$ cat config.mk
export PLATFORM = asap7
export DESIGN_NAME = game_turn_ctrl_flat
export DESIGN_NICKNAME = d
export VERILOG_FILES = /design/src/rtl/game_turn_if.sv /design/src/rtl/game_turn_ctrl.sv /design/src/flat_wrapper.sv
export SDC_FILE = /design/constraint.sdc
export NUM_CORES = 1
export LEC_CHECK = 0
export BUFFER_PORTS_ARGS = -buffer_cell BUFx4_ASAP7_75t_R
export CAP_MARGIN = 20
export CORE_ASPECT_RATIO = 1.25
export CORE_MARGIN = 2
export CORE_UTILIZATION = 55
export CORNER = BC
export CTS_CLUSTER_SIZE = 40
export DETAILED_ROUTE_END_ITERATION = 10
export PLACE_DENSITY = 0.87
export SLEW_MARGIN = 20
export SYNTH_ARGS = -nofsm -noshare
export SYNTH_HDL_FRONTEND = slang
export SYNTH_SLANG_ARGS = --single-unit
$ cat constraint.sdc
# times in ps, capacitances in fF
create_clock -name clk -period 360 [get_ports clk]
set_input_delay 36 -clock clk [delete_from_list [all_inputs] [get_ports clk]]
set_output_delay 36 -clock clk [all_outputs]
set_load 1 [all_outputs]
$ cat src/rtl/game_turn_if.sv
// game_turn_if: dice input, renderer handshake and position outputs of the turn controller.
interface game_turn_if;
  logic [2:0] dice_value;
  logic       dice_valid;
  logic       turn_done;
  logic [9:0] player1_pos_x;
  logic [9:0] player2_pos_x;
  logic       pos_valid;
  logic       active_player;
  logic       winner_valid;
  logic       winner_id;
  logic       busy;
  modport master (
    output dice_value, dice_valid, turn_done,
    input  player1_pos_x, player2_pos_x, pos_valid, active_player, winner_valid, winner_id, busy
  );
  modport slave (
    input  dice_value, dice_valid, turn_done,
    output player1_pos_x, player2_pos_x, pos_valid, active_player, winner_valid, winner_id, busy
  );
endinterface

$ cat src/rtl/game_turn_ctrl.sv
// game_turn_ctrl: two-player dice race controller; advances the active player and handshakes with the renderer.
module game_turn_ctrl #(
  parameter int TILE_X0     = 20,
  parameter int TILE_PITCH  = 60,
  parameter int FINISH_TILE = 10,
  parameter int TIMEOUT_CYC = 25_000_000
) (
  input logic         clk,
  input logic         rst,
  game_turn_if.slave  bus
);
  localparam int CW = $clog2(TIMEOUT_CYC);
  typedef enum logic [2:0] {IDLE, MOVE, WAIT, CHECK, WIN} state_t;
  state_t          r_state, w_next;
  logic [2:0]      r_roll;
  logic [3:0]      r_tile1, r_tile2;
  logic [9:0]      r_p1x, r_p2x;
  logic            r_pos_valid, r_active, r_winner_valid, r_winner_id;
  logic [CW-1:0]   r_cnt;
  logic [3:0]      w_cur_tile, w_new_tile;
  logic [4:0]      w_sum;
  logic            w_bonus, w_win, w_legal, w_timeout;
  function automatic logic [9:0] tile_x(input logic [3:0] t);
    logic [15:0] x;
    x = 16'(TILE_X0) + 16'(t) * 16'(TILE_PITCH);
    return x[9:0];
  endfunction
  always_comb begin
    w_cur_tile = r_active ? r_tile2 : r_tile1;
    w_sum      = {1'b0, w_cur_tile} + {2'b0, r_roll};
    w_new_tile = (w_sum >= 5'(FINISH_TILE)) ? 4'(FINISH_TILE) : w_sum[3:0];
    w_win      = w_cur_tile == 4'(FINISH_TILE);
    w_bonus    = (w_cur_tile == 4'd2) || (w_cur_tile == 4'd4) || (w_cur_tile == 4'd6) || (w_cur_tile == 4'd8);
    w_legal    = bus.dice_valid && bus.dice_value != 3'd0 && bus.dice_value != 3'd7;
    w_timeout  = r_cnt == CW'(TIMEOUT_CYC - 1);
  end
  always_comb begin
    w_next = r_state;
    case (r_state)
      IDLE:    w_next = w_legal ? MOVE : IDLE;
      MOVE:    w_next = WAIT;
      WAIT:    w_next = (bus.turn_done || w_timeout) ? CHECK : WAIT;
      CHECK:   w_next = w_win ? WIN : IDLE;
      default: w_next = WIN;
    endcase
  end
  always_ff @(posedge clk or negedge rst) begin
    if (!rst) begin
      r_state        <= IDLE;
      r_roll         <= 3'd0;
      r_tile1        <= 4'd0;
      r_tile2        <= 4'd0;
      r_p1x          <= tile_x(4'd0);
      r_p2x          <= tile_x(4'd0);
      r_pos_valid    <= 1'b0;
      r_active       <= 1'b0;
      r_winner_valid <= 1'b0;
      r_winner_id    <= 1'b0;
      r_cnt          <= '0;
    end else begin
      r_state     <= w_next;
      r_pos_valid <= r_state == MOVE;
      if (r_state == IDLE && w_legal) r_roll <= bus.dice_value;
      if (r_state == MOVE) begin
        r_cnt <= '0;
        if (r_active) begin
          r_tile2 <= w_new_tile;
          r_p2x   <= tile_x(w_new_tile);
        end else begin
          r_tile1 <= w_new_tile;
          r_p1x   <= tile_x(w_new_tile);
        end
      end
      if (r_state == WAIT) r_cnt <= r_cnt + 1'b1;
      // question-box tiles grant the same player another roll
      if (r_state == CHECK) begin
        if (w_win) begin
          r_winner_valid <= 1'b1;
          r_winner_id    <= r_active;
        end else if (!w_bonus) r_active <= ~r_active;
      end
    end
  end
  assign bus.player1_pos_x = r_p1x;
  assign bus.player2_pos_x = r_p2x;
  assign bus.pos_valid     = r_pos_valid;
  assign bus.active_player = r_active;
  assign bus.winner_valid  = r_winner_valid;
  assign bus.winner_id     = r_winner_id;
  assign bus.busy          = r_state != IDLE;
endmodule

$ cat src/flat_wrapper.sv
// flat-port wrapper written by rule: the top's interface ports become plain ports
module game_turn_ctrl_flat 
#(
  parameter int TILE_X0     = 20,
  parameter int TILE_PITCH  = 60,
  parameter int FINISH_TILE = 10,
  parameter int TIMEOUT_CYC = 25_000_000
)
  (clk, rst, bus_dice_value, bus_dice_valid, bus_turn_done, bus_player1_pos_x, bus_player2_pos_x, bus_pos_valid, bus_active_player, bus_winner_valid, bus_winner_id, bus_busy);
  game_turn_if bus_i ();
  input logic clk;
  input logic rst;
  input wire logic [$bits(bus_i.dice_value)-1:0] bus_dice_value;
  input wire logic [$bits(bus_i.dice_valid)-1:0] bus_dice_valid;
  input wire logic [$bits(bus_i.turn_done)-1:0] bus_turn_done;
  output wire logic [$bits(bus_i.player1_pos_x)-1:0] bus_player1_pos_x;
  output wire logic [$bits(bus_i.player2_pos_x)-1:0] bus_player2_pos_x;
  output wire logic [$bits(bus_i.pos_valid)-1:0] bus_pos_valid;
  output wire logic [$bits(bus_i.active_player)-1:0] bus_active_player;
  output wire logic [$bits(bus_i.winner_valid)-1:0] bus_winner_valid;
  output wire logic [$bits(bus_i.winner_id)-1:0] bus_winner_id;
  output wire logic [$bits(bus_i.busy)-1:0] bus_busy;
  assign bus_i.dice_value = bus_dice_value;
  assign bus_i.dice_valid = bus_dice_valid;
  assign bus_i.turn_done = bus_turn_done;
  assign bus_player1_pos_x = bus_i.player1_pos_x;
  assign bus_player2_pos_x = bus_i.player2_pos_x;
  assign bus_pos_valid = bus_i.pos_valid;
  assign bus_active_player = bus_i.active_player;
  assign bus_winner_valid = bus_i.winner_valid;
  assign bus_winner_id = bus_i.winner_id;
  assign bus_busy = bus_i.busy;
  game_turn_ctrl #(.TILE_X0(TILE_X0), .TILE_PITCH(TILE_PITCH), .FINISH_TILE(FINISH_TILE), .TIMEOUT_CYC(TIMEOUT_CYC)) u_core (.clk(clk), .rst(rst), .bus(bus_i));
endmodule
Yosys cells after proc, flatten, opt, wreduce, memory -nomap -nowiden
Index checks and enable logic that the tools add are counted.

Bits in registers: 63. Input port bits: 7. Output and inout port bits: 25.

Add/sub/neg operators: 3. Multipliers: 1. Order comparisons: 1. Equal/unequal tests: 10. Multiplexer cells: 8. Bitwise logic cells: 3. Reductions and logical operators: 15.

Operator list (number): 25-bit 2-to-1 mux (2); 25-bit by 1-bit adder with 25-bit output, second input constant (1); 25-bit equality test, second input constant (1); 3-bit case mux with 4 select lines (1); 5-bit by 10-bit adder with 10-bit output, first input constant (1); 4-bit by 3-bit equality test with 1-bit output, second input constant (2); 4-bit equality test, second input constant (2); 4-bit by 4-bit multiplier with 8-bit output, second input constant (1); 4-bit 2-to-1 mux (2); 3-bit by 2-bit equality test with 1-bit output, second input constant (2); 2-bit AND reduction (3); 3-bit nonzero test (2); 4-bit by 3-bit adder with 5-bit output (1); 5-bit by 4-bit greater-or-equal comparator with 1-bit output, second input constant (1); 4-bit by 2-bit equality test with 1-bit output, second input constant (1); 1-bit logical OR (4); 3-bit by 1-bit equality test with 1-bit output, second input constant (1); 1-bit logical AND (3); 3-bit logical NOT (1); 3-bit 2-to-1 mux (1); 3-bit != test, second input constant (1); 1-bit inverter (3); 3-bit AND reduction (1); 1-bit 2-to-1 mux (2); 2-bit nonzero test (1).

Depth between registers and ports, before layout
Gate-level depths: netlist of run 1.

Depth in word-level cells: 7. Depth in mapped cells: 10. Mapped depth without buffers: 10.

Least setup slack after synthesis of run 1
No wires, ideal clock.

Kind: register -> register. Start point: register u_core.r_active (netlist: u_core.bus.active_player). End point: register u_core.r_p2x[7] (netlist: u_core.bus.player2_pos_x[7]). Library setup time: 14.7 ps. Arrival: 274.0 ps. Path slack: 71.3 ps. Stages on the path, launching flop included: 11. Period minus slack after synthesis: 288.7 ps. Cell sequence: DFFASRHQNx1 -> INVx1 -> AO21x1 -> NOR2x1 -> FAx1 -> XNOR2x2 -> XNOR2x2 -> OA211x2 -> NOR2x1 -> AO221x1 -> OA21x2.

Longest elaborated chain between the ends: 6. Elaborated cells between the ends (all ways): 7. Those cells by class: add/sub (2); mul (1); order compare (1); mux (2); reduce/logical (1).

Ends and longest elaborated chain: start: declaration (line game_turn_ctrl.sv:18) `logic r_pos_valid, r_active, r_winner_valid, r_winner_id;`; start signal: assignment (line game_turn_ctrl.sv:80) `end else if (!w_bonus) r_active <= ~r_active;`; 4-bit 2-to-1 mux (line game_turn_ctrl.sv:29) `w_cur_tile = r_active ? r_tile2 : r_tile1;`; 4-bit by 3-bit adder with 5-bit output (line game_turn_ctrl.sv:30) `w_sum = {1'b0, w_cur_tile} + {2'b0, r_roll};`; 5-bit by 4-bit greater-or-equal comparator with 1-bit output (line game_turn_ctrl.sv:31) `w_new_tile = (w_sum >= 5'(FINISH_TILE)) ? 4'(FINISH_TILE) : w_sum[3:0];`; 4-bit 2-to-1 mux (line game_turn_ctrl.sv:31); 4-bit by 4-bit multiplier with 8-bit output (line game_turn_ctrl.sv:25) `x = 16'(TILE_X0) + 16'(t) * 16'(TILE_PITCH);`; 5-bit by 10-bit adder with 10-bit output (line game_turn_ctrl.sv:25); end signal: assignment (line game_turn_ctrl.sv:54) `r_p2x <= tile_x(4'd0);`; end signal: assignment (line game_turn_ctrl.sv:68) `r_p2x <= tile_x(w_new_tile);`; end: declaration (line game_turn_ctrl.sv:17) `logic [9:0] r_p1x, r_p2x;`.

Several ways; a longest one is shown, not always the timed one. A chain may end at the register's enable or synchronous reset.

Worst setup path after layout of run 1
Start point: register u_core.r_active (netlist: u_core.bus.active_player). End point: register u_core.r_p1x[7] (netlist: u_core.bus.player1_pos_x[7]).

Longest elaborated chain between the ends: 6. Elaborated cells between the ends (all ways): 8. Those cells by class: add/sub (2); mul (1); order compare (1); mux (2); bitwise (1); reduce/logical (1).

Ends and longest elaborated chain: 4-bit 2-to-1 mux (line game_turn_ctrl.sv:29); 4-bit by 3-bit adder with 5-bit output (line game_turn_ctrl.sv:30); 5-bit by 4-bit greater-or-equal comparator with 1-bit output (line game_turn_ctrl.sv:31); 4-bit 2-to-1 mux (line game_turn_ctrl.sv:31); 4-bit by 4-bit multiplier with 8-bit output (line game_turn_ctrl.sv:25); 5-bit by 10-bit adder with 10-bit output (line game_turn_ctrl.sv:25); end signal: assignment (line game_turn_ctrl.sv:53) `r_p1x <= tile_x(4'd0);`; end signal: assignment (line game_turn_ctrl.sv:71) `r_p1x <= tile_x(w_new_tile);`; end: declaration (line game_turn_ctrl.sv:17).

Several ways; a longest one is shown, not always the timed one.

==> summary.txt, run 1 <==
Status
  • Status: finished clean

Timing
  • RSZ-0062 raised after global routing: false
  • Max-slew violation count: 0
  • Final Cycle Share: 86.26%
  • F_max: 3220 MHz
  • Rel. slew slack: 47.71%
  • Slew @ Worst Pin: 167.3 ps
  • Final TNS setup: 0 ps
  • Final setup fails: 0
  • Setup skew after layout: 4.012 ps
  • Final hold violation count: 0
  • Fin crit period: 310.5 ps

Yosys
  • Gate count of the mapped netlist: 351
  • Mapped Area: 47.39 um2
  • Yosys top cell by area: DFFASRHQNx1
  • Seq/Total Area, Yosys: 45.60%
  • Dominant cell by count in the synthesized netlist: INVx1
  • Cell variety after synth: 34
  • Synth Area per Inst: 0.1350 um2
  • Asr flop ratio synth: 100.0%
  • Yosys top cell area share: 45.60%
  • Synth warnings: 1
  • Top cells by area, synth: DFFASRHQNx1, AO21x1, OA21x2, INVx1, NOR2x1
  • Synth cell count leaders: INVx1, DFFASRHQNx1, AO21x1
  • Top_reg_cell synth: DFFASRHQNx1
  • Yosys reg bits: 57

Clock network
  • Post_cts resized: 0
  • CTS tree: built
  • CTS Buf Count: 9
  • Clk buf depth: 2
  • CTS clk-pin slew, worst paths: 23 ps
  • Root Buffer: BUFx2
  • Worst skew pair latency: 45 ps
  • Clock sinks: 57
  • CTS H-tree lvls: 3

Final layout
  • Share of layout cells above drive strength 1: 28.05%
  • Antenna diodes: 0
  • Post-Layout Inst Area: 55.94 um2
  • Final Non-Filler Cells: 516
  • Area growth, synth to finish: 18.06%
  • Final net count: 445

Route
  • Vias per inst: 6.364
  • Final routed DRC violation total: 0
  • Detailed Route WL: 864 um
  • Post-DRT Antenna Nets: 0
  • DRT Pass-1 Iters: 4
  • Routed len/inst: 1.674 um
  • Initial DRC Count: 100
  • Vias: 3284

Placed design
  • Gpl congestion: 0.5818
  • Port-buffer cells: 27
  • Post-DP HPWL: 653.7 um
  • Inst Count DP: 499
  • Post-DP Area: 53.99 um2

Setup path
  • Max incr delay on CP: 61 ps
  • Top delay family on crit path: compound AO/OA/AOI/OAI gates
  • Crit-path max FO: 10
  • Cells along the critical path: INVx1 -> AO21x1 -> NOR2x1 -> FAx1 -> XNOR2x2 -> XNOR2x2 -> OA211x2 -> NOR2x1 -> AO221x1 -> OA21x2
  • Startpoint Class: flip-flop
  • Crit Path Class: flip-flop to flip-flop
  • Critical Path RT: 392 ps
  • Buffers & Inverters on Critical Path: 1
  • Slowest-stage cell, CP: DFFASRHQNx1
  • Critical Path AT: 343 ps
  • Worst setup EP type: flip-flop

Die
  • Die Area: 176.9 um2
  • Die Y-Extent: 14.38 um
  • Row cnt: 37
  • Starting density of the core: 57.79%
  • Chip Width: 12.30 um
  • Floorplan core area: 82.00 um2
  • Num ports: 32

Power
  • Leakage: 28.21 nW
  • Worst vdd ir: 6.445 mV
  • Power Density: 24250 nW/um2

Flow run
  • Max-Cap Viols: 0

GRT
  • First-pass GRT wire length: 1.431 mm
  • GR Util All Layers: 6.081%
  • Vias in the first global route: 3122
  • Grt ovf: 0
  • Largest net degree at the start of global routing: 58

Min path
  • Hold Crit Class: input pin to flip-flop
[power breakdown]
| part | internal [W] | leakage [nW] | switching [W] | total (W) |
|---|---|---|---|---|
| registers | 0.000300 | 6.32 | 0.0000683 | 0.000368 |
| logic | 0.000389 | 20.4 | 0.000389 | 0.000778 |
| clock network | 0.000117 | 1.51 | 0.0000934 | 0.000211 |
[flip-flops by register name (all words and copies together), names as in the netlist]
name / cells
u_core.bus.active_player: 1
u_core.bus.pos_valid: 1
u_core.r_tile2: 3
u_core.bus.player2_pos_x: 8
u_core.r_roll: 3
u_core.r_state: 3
u_core.bus.winner_id: 1
u_core.bus.winner_valid: 1
u_core.r_tile1: 4
u_core.bus.player1_pos_x: 7
u_core.r_cnt: 25
[per-stage QoR]
step	utilization, %	power [W]	worst slack (ps)	hold WS [ps]
after floorplan	-	0.001011	71.34	10.21
after global placement	65.84	0.001139	59.02	37.52
after detailed placement	65.84	0.001151	54.46	38.17
after CTS	68.14	0.001359	50.34	7.750
after global routing	68.23	0.001406	39.88	5.554
final	68.23	0.001357	49.47	8.042
[layout make-up]
cell class,count,area (um2)
clock buffers,14,1.706
repair buffers,33,3.266
inverters,62,2.712
multi-input cells,213,21.65
fillers,431,26.05
flip-flops and latches,57,21.61
well taps,74,2.158
clock inverters,2,0.1750
tie cells,61,2.668
[kinds of logic after synthesis]
kind of cell | count (synthesis) | share of synthesized area, %
compound gates | 106 | 23.17
xor+xnor | 6 | 2.031
fa+ha+maj | 1 | 0.4308
buf+inv | 79 | 8.523
flops | 57 | 45.60
other cells | 2 | 0.1846
simple gates | 100 | 20.06
[cell usage in the layout (no fill, tap or decap), types with 2 or more instances in the layout]
| cell | Yosys | routed |
|---|---|---|
| INVx1 | 62 | 62 |
| DFFASRHQNx1 | 57 | 57 |
| TIEHIx1 | 1 | 57 |
| AO21x1 | 39 | 39 |
| OA21x2 | 29 | 29 |
| BUFx4 | 0 | 27 |
| NOR2x1 | 18 | 18 |
| AND2x2 | 15 | 15 |
| NAND2x1 | 14 | 14 |
| OR3x1 | 13 | 13 |
| OA211x2 | 11 | 11 |
| AND3x1 | 10 | 10 |
| BUFx2 | 15 | 10 |
| OAI21x1 | 9 | 9 |
| AOI21x1 | 8 | 8 |
| OR4x1 | 7 | 7 |
| AND4x1 | 7 | 7 |
| OR2x2 | 6 | 6 |
| XNOR2x2 | 6 | 6 |
| BUFx3 | 1 | 5 |
| TIELOx1 | 1 | 4 |
| AO32x1 | 3 | 3 |
| BUFx12 | 0 | 3 |
| OR3x4 | 2 | 2 |
| AO221x1 | 2 | 2 |
| AOI211x1 | 2 | 2 |
| NOR3x1 | 2 | 2 |
| OR2x6 | 2 | 2 |
| AO21x2 | 2 | 2 |
| BUFx8 | 0 | 2 |
| INVx4 | 0 | 2 |
[final timing paths]
path / startpoint / to / slack, ps / cells after the start
min in group asynchronous: rst / u_core.r_tile1[0] / 8 / 2
worst min register to register: u_core.bus.winner_valid / u_core.bus.winner_valid / 39 / 1
worst min-delay path: bus_dice_value[2] / u_core.r_roll[2] / 8 / 2
max in group asynchronous: rst / u_core.bus.player2_pos_x[2] / 265 / 2
worst max register to register: u_core.bus.active_player / u_core.bus.player1_pos_x[7] / 49 / 10
worst max-delay path: u_core.bus.active_player / u_core.bus.player1_pos_x[7] / 49 / 10
[metal layers]
metal  GRT usage [%]  up-vias  wire (um)
M7                 0        -          0
M2             12.08     1821        293
M3             13.55      159        480
M5             1.878        0         19
M6                 0        0          0
M4             1.872       28         70
M1                 -     1276          -
[repair_timing]
item                      4_1_cts  5_1_grt
hold endpoints to repair        0        3
setup buffers                   0        0
hold buffers                    0        1
(Power assumes the default switching activity.)
==> run 2, diff against run 1 <==
--- a/config.mk
+++ b/config.mk
@@ -9,11 +9,12 @@
 export CAP_MARGIN = 20
 export CORE_ASPECT_RATIO = 1.25
 export CORE_MARGIN = 2
-export CORE_UTILIZATION = 55
+export CORE_UTILIZATION = 54
 export CORNER = BC
 export CTS_CLUSTER_SIZE = 40
 export DETAILED_ROUTE_END_ITERATION = 10
-export PLACE_DENSITY = 0.87
+export PLACE_DENSITY = 0.89
+export SETUP_SLACK_MARGIN = 40.0
 export SLEW_MARGIN = 20
 export SYNTH_ARGS = -nofsm -noshare
 export SYNTH_HDL_FRONTEND = slang
==> constraint.sdc (replaced) <==
# times in ps, capacitances in fF
create_clock -name clk -period 261 [get_ports clk]
set_input_delay 26.1 -clock clk [delete_from_list [all_inputs] [get_ports clk]]
set_output_delay 26.1 -clock clk [all_outputs]
set_load 1 [all_outputs]
==> run 2 against run 1 <==
  * The run now ends with negative setup slack unresolved
  * Cell count is 5.6% higher
  * Critical path depth stayed put
  * Hold slack worse by 2.1 ps
  * Critical path type unchanged
  * Critical endpoint is now u_core.bus.player2_pos_x[7]
  * Largest power group unchanged
==> summary.txt, run 2 (same netlist as run 1, synthesis figures left out) <==
Die
  • Row cnt: 38 (+2.7%)
  • Num ports: 32 (unchanged)
  • Die Y-Extent: 14.47 um (+0.66%)
  • Starting density of the core: 55.54% (-2.3 points)
  • Chip Width: 12.38 um (+0.62%)
  • Die Area: 179.1 um2 (+1.3%)
  • Floorplan core area: 85.32 um2 (+4.1%)

Timing
  • Final hold violation count: 0 (unchanged)
  • Fin crit period: 271.1 ps (-39.42 ps)
  • Final Cycle Share: 103.9% (+18 points)
  • Hold_ws: 5.900 ps (-2.141 ps)
  • F_max: 3689 MHz (+15%)
  • Final setup fails: 11 (+11)
  • RSZ-0062 raised after global routing: true
  • Slew @ Worst Pin: 111.6 ps (-55.73 ps)
  • Max-slew violation count: 0 (unchanged)
  • Worst Slack Setup Final: -10.10 ps (-59.58 ps)
  • Rel. slew slack: 65.12% (+17 points)
  • Final TNS setup: -50.47 ps (-50.47 ps)
  • Setup skew after layout: 3.497 ps (-0.5154 ps)

Route
  • Post-DRT Antenna Nets: 0 (unchanged)
  • Detailed Route WL: 934 um (+8.1%)
  • Initial DRC Count: 111 (+11%)
  • Routed M3 length: 520 um (+8.3%)
  • Vias per inst: 6.417 (+0.82%)
  • M2 WL: 311 um (+6.1%)
  • Final routed DRC violation total: 0 (unchanged)
  • Routed len/inst: 1.714 um (+2.3%)
  • Vias: 3497 (+6.5%)
  • DRT Pass-1 Iters: 4 (unchanged)
  • M4 routed WL: 89 um (+27%)

GRT
  • First-pass GRT wire length: 1.550 mm (+8.3%)
  • GR Util All Layers: 6.492% (+0.41 points)
  • Vias in the first global route: 3381 (+8.3%)
  • Grt ovf: 0 (unchanged)
  • Largest net degree at the start of global routing: 58 (unchanged)

Placed design
  • Post-DP HPWL: 672.9 um (+2.9%)
  • Gpl congestion: 0.5909 (+1.6%)
  • Port-buffer cells: 27 (unchanged)

Power
  • Worst vdd ir: 9.275 mV (+44%)
  • Power Density: 35480 nW/um2 (+46%)
  • Pwr Total: 0.002080 W (+53%)
  • Leakage: 31.06 nW (+10%)

Setup path
  • Critical Path AT: 313 ps (-30 ps)
  • Crit-path max FO: 4 (-6)
  • Cells along the critical path: BUFx3 -> NAND2x1 -> OA21x2 -> FAx1 -> XNOR2x2 -> XNOR2x2 -> OA211x2 -> OA21x2 -> AO221x1 -> OA21x2
  • Most frequent cell on the critical path: OA21x2
  • Max incr delay on CP: 54 ps (-7 ps)
  • Worst setup EP type: flip-flop
  • Slowest-stage cell, CP: DFFASRHQNx1
  • Startpoint Class: flip-flop
  • Crit Path Class: flip-flop to flip-flop
  • Critical Path RT: 303 ps (-89 ps)

Clock network
  • CTS Buf Count: 9 (unchanged)
  • Clk buf depth: 2 (unchanged)
  • CTS clk-pin slew, worst paths: 24 ps (about the same)
  • Worst skew pair latency: 45 ps (about the same)
  • Clock sinks: 57 (unchanged)
  • CTS H-tree lvls: 3 (unchanged)
  • Root Buffer: BUFx2
  • CTS tree: built

Status
  • Failing checks: negative setup slack
  • Status: complete, but fails checks

Final layout
  • Commonest cells after routing, fill and taps aside: INVx1, DFFASRHQNx1, TIEHIx1, AO21x1, OA21x2
  • Final net count: 472 (+6.1%)
  • Multi-input logic area: 21.86 um2 (+0.94%)
  • Largest Register: u_core.r_cnt
  • Most common cell after layout, fill and taps aside: INVx1
  • Area growth, synth to finish: 23.75%
  • Max reg flops: 25 (unchanged)
  • Fill count: 418 (-3.0%)
  • Antenna diodes: 0 (unchanged)
  • Share of layout cells above drive strength 1: 33.69% (+5.6 points)
  • Reg area: 21.61 um2 (unchanged)

Flow run
  • Max-Cap Viols: 0 (unchanged)

Min path
  • Hold Crit Class: input pin to async pin
## run 2: cell count changes in the layout (fill, tap and decap cells not counted), moves of 2 or more
| cell | change |
|---|---|
| INVx2 | +4 |
| INVx3 | +2 |
| INVx1 | -4 |
| BUFx3 | +20 |
| BUFx2 | +3 |
| BUFx6f | +4 |
## run 2: final cells by class
| cell class | instances | area share (%) |
|---|---|---|
| timing repair buffer | 60 | 9.920 |
| sequential | 57 | 36.85 |
| multi-input combinational | 213 | 37.27 |
| clock inverter | 3 | 0.3978 |
| inverter | 62 | 4.724 |
| clock buffer | 13 | 2.511 |
| tie | 61 | 4.550 |
| tap | 76 | 3.779 |
## run 2: final timing paths
kind	cells past startpoint	startpoint	end	slack [ps]
max reg2reg	10	u_core.bus.active_player	u_core.bus.player2_pos_x[7]	-10
min in group clk	4	bus_dice_value[0]	u_core.r_roll[0]	7
max in group asynchronous	2	rst	u_core.bus.player2_pos_x[2]	208
max	10	u_core.bus.active_player	u_core.bus.player2_pos_x[7]	-10
min	2	rst	u_core.bus.pos_valid	6
min reg2reg	1	u_core.bus.winner_valid	u_core.bus.winner_valid	38
## run 2: critical path, delay by kind of cell, from the launching register on
family	cells	cell delay (ps)
AO/OA/AOI/OAI	5	115
adder cells (fa/ha/maj)	1	16
buffers and inverters	1	21
flip-flops	1	54
XOR/XNOR	2	53
AND/OR/NAND/NOR	1	8
## run 2: layer usage
metal	vias up	part of all wire (%)	GRT usage, %
M2	1938	33	13.20
M4	18	9.5	1.976
M6	0	0	0
M3	212	56	14.71
M5	0	1.3	1.366
M1	1329	-	-
M7	-	0	0
## run 2: power by group
part	total (W)	leakage, nW	switching, W	internal (W)
clock network	0.000267	1.32	0.000129	0.000138
logic	0.00133	23.4	0.000639	0.000687
registers	0.000488	6.32	0.0000744	0.000413
total	0.00208	31.1	0.000842	0.00124
## run 2: what timing repair did
item | CTS | global route
setup endpoints to repair | 27 | 31
setup buffers | 6 | 1
pin swaps | 15 | 6
hold buffers | 3 | 1
resized for setup | 6 | 2
endpoints found under the hold margin | 6 | 1
## run 2: through the flow
step	util, %	std cells	worst slack [ps]	area, um2
after detailed placement	65.21	518	-4.959	55.64
final	68.73	545	-10.10	58.64
after global placement	65.21	518	-1.381	55.64
after global routing	68.73	545	-14.65	58.64
after CTS	68.47	543	-4.845	58.42
after floorplan	-	410	-19.22	50.02
==> run 3, diff against run 2 <==
--- a/config.mk
+++ b/config.mk
@@ -5,17 +5,18 @@
 export SDC_FILE = /design/constraint.sdc
 export NUM_CORES = 1
 export LEC_CHECK = 0
-export BUFFER_PORTS_ARGS = -buffer_cell BUFx4_ASAP7_75t_R
 export CAP_MARGIN = 20
 export CORE_ASPECT_RATIO = 1.25
 export CORE_MARGIN = 2
-export CORE_UTILIZATION = 54
+export CORE_UTILIZATION = 55
 export CORNER = BC
 export CTS_CLUSTER_SIZE = 40
 export DETAILED_ROUTE_END_ITERATION = 10
-export PLACE_DENSITY = 0.89
+export DONT_BUFFER_PORTS = 1
+export PLACE_DENSITY = 0.87
 export SETUP_SLACK_MARGIN = 40.0
 export SLEW_MARGIN = 20
 export SYNTH_ARGS = -nofsm -noshare
 export SYNTH_HDL_FRONTEND = slang
 export SYNTH_SLANG_ARGS = --single-unit
+export TNS_END_PERCENT = 30
==> run 3 against run 2 <==
  * The run still ends with negative setup slack unresolved
  * Fmax down 0.67%
  * Cell count down 5.1%
  * Clock power about the same
  * Core utilization decreased by 1.1 points
  * Global-route usage is 0.28 points lower
  * Final area is 5.4% lower
  * Combinational power decreased by 16%
  * Critical path depth stayed put
  * Critical endpoint is now u_core.bus.player1_pos_x[7]
  * Highest routed layer unchanged
==> summary.txt, run 3 (same netlist as run 1, synthesis figures left out) <==
Final layout
  • Antenna diodes: 0 (unchanged)
  • Largest Register: u_core.r_cnt
  • Post-Layout Inst Area: 55.45 um2 (-5.4%)
  • Most common cell after layout, fill and taps aside: INVx1
  • Commonest cells after routing, fill and taps aside: INVx1, DFFASRHQNx1, TIEHIx1, AO21x1, OA21x2
  • Final net count: 446 (-5.5%)
  • Area growth, synth to finish: 17.02%
  • Share of layout cells above drive strength 1: 29.35% (-4.3 points)
  • Max reg flops: 25 (unchanged)

Power
  • Power Density: 33810 nW/um2 (-4.7%)
  • Worst vdd ir: 8.460 mV (-8.8%)
  • Leakage: 27.78 nW (-11%)
  • Pwr Total: 0.001875 W (-9.9%)

Clock network
  • Root Buffer: BUFx2
  • CTS Buf Count: 9 (unchanged)
  • Worst skew pair latency: 45 ps (about the same)
  • CTS tree: built
  • Clk buf depth: 2 (unchanged)
  • Clock sinks: 57 (unchanged)
  • CTS clk-pin slew, worst paths: 22 ps (-2 ps)
  • CTS H-tree lvls: 3 (unchanged)

Setup path
  • Critical Path RT: 303 ps (about the same)
  • Worst setup EP type: flip-flop
  • R2R depth: 10 (unchanged)
  • Reg2Reg Launch Point: u_core.bus.active_player
  • Crit-path max FO: 4 (unchanged)
  • Critical Path AT: 315 ps (+2 ps)
  • R2r setup slk: -12 ps (-2 ps)
  • R2R Path End: u_core.bus.player1_pos_x[7]
  • Crit Path Class: flip-flop to flip-flop
  • Startpoint Class: flip-flop

Die
  • Chip Width: 12.30 um (-0.61%)
  • Die Area: 176.9 um2 (-1.3%)
  • Floorplan core area: 82.00 um2 (-3.9%)
  • Die Y-Extent: 14.38 um (-0.66%)
  • Num ports: 32 (unchanged)
  • Row cnt: 37 (-2.6%)
  • Starting density of the core: 57.79% (+2.3 points)

Route
  • Post-DRT Antenna Nets: 0 (unchanged)
  • Detailed Route WL: 875 um (-6.3%)
  • Initial DRC Count: 74 (-33%)
  • Final routed DRC violation total: 0 (unchanged)
  • Routed len/inst: 1.692 um (-1.2%)
  • Vias: 3358 (-4.0%)
  • Vias per inst: 6.495 (+1.2%)
  • DRT Pass-1 Iters: 4 (unchanged)

Timing
  • Slew @ Worst Pin: 194.2 ps (+82.57 ps)
  • Final hold violation count: 0 (unchanged)
  • RSZ-0062 raised after global routing: true
  • Final setup fails: 8 (-3)
  • Rel. slew slack: 39.32% (-26 points)
  • Fin crit period: 272.9 ps (+1.827 ps)
  • Max-slew violation count: 0 (unchanged)
  • Final TNS setup: -60.11 ps (-9.636 ps)
  • F_max: 3664 MHz (-0.67%)
  • Setup skew after layout: 3.790 ps (+0.2935 ps)
  • Worst Slack Setup Final: -11.93 ps (-1.827 ps)
  • Final Cycle Share: 104.6% (+0.70 points)

Flow run
  • Max-Cap Viols: 0 (unchanged)

Status
  • Status: complete, but fails checks
  • Failing checks: negative setup slack

GRT
  • Grt ovf: 0 (unchanged)
  • GR Util All Layers: 6.209% (-0.28 points)
  • Largest net degree at the start of global routing: 58 (unchanged)
  • First-pass GRT wire length: 1.446 mm (-6.7%)
  • Vias in the first global route: 3156 (-6.7%)

Placed design
  • Post-DP HPWL: 667.7 um (-0.77%)
  • Gpl congestion: 0.5826 (-1.4%)
  • Port-buffer cells: 0 (-100%)
  • Post-DP Area: 52.84 um2 (-5.0%)

Min path
  • Hold Crit Class: input pin to flip-flop
  • Hold Crit Start: bus_dice_value[1]
  • Hold endpoint: u_core.r_roll[1]
  • Worst Hold Depth: 3
==> run 3: layout make-up <==
cell class	count	area [um2]
multi-input cells	213	21.68
fillers	425	26.55
inverters	62	2.756
clock buffers	13	1.473
tie cells	61	2.668
repair buffers	34	2.872
well taps	74	2.158
clock inverters	3	0.2333
flip-flops and latches	57	21.61
==> run 3: power by group <==
part | total [W] | switching, W | internal [W] | leakage (nW)
clock network | 0.000267 | 0.000129 | 0.000138 | 1.32
logic | 0.00112 | 0.000575 | 0.000547 | 20.2
registers | 0.000486 | 0.0000726 | 0.000414 | 6.32
==> run 3: per-stage QoR <==
| stage | util [%] | hold WS (ps) | instances | setup slack, ps |
|---|---|---|---|---|
| after floorplan | - | 0.3083 | 410 | -19.46 |
| after global placement | 64.44 | 12.03 | 490 | -6.513 |
| after detailed placement | 64.44 | 11.60 | 490 | -9.433 |
| after CTS | 67.57 | 4.080 | 517 | -7.621 |
| after global routing | 67.62 | 2.334 | 517 | -16.23 |
| final | 67.62 | 4.751 | 517 | -11.93 |
==> run 3: layer usage <==
layer	track usage [%]	up-vias	wire length (um)
M1	-	1278	-
M2	12.41	1844	281
M4	2.007	38	91
M3	13.40	198	473
M5	2.330	0	29
M6	0	0	0
M7	0	-	0
==> run 3: worst max path at each step <==
stage,start,endpoint,slack [ps],cells after the start
4_1_cts,u_core.bus.active_player,u_core.bus.player1_pos_x[7],-8,10
2_1_floorplan,u_core.bus.active_player,u_core.bus.player2_pos_x[7],-19,10
6_report,u_core.bus.active_player,u_core.bus.player1_pos_x[7],-12,10
3_5_place_dp,u_core.bus.active_player,u_core.bus.player1_pos_x[7],-9,10
5_1_grt,u_core.bus.active_player,u_core.bus.player1_pos_x[7],-16,10
3_3_place_gp,u_core.bus.active_player,u_core.bus.player2_pos_x[7],-7,10
==> run 3: what timing repair did <==
item                       CTS  global route
hold endpoints to repair    61             0
hold buffers                 9             0
setup buffers                2             0
pin swaps                   14            12
setup endpoints to repair   27            30
resized for setup            2             2
==> run 3: critical path, cell delays in order (launching register included) <==
cell and delay, ps:
DFFASRHQNx1 54, BUFx3 22, NAND2x1 9, OA21x2 22
FAx1 16, XNOR2x2 24, XNOR2x2 29, OA211x2 31
OA21x2 20, AO221x1 24, OA21x2 18
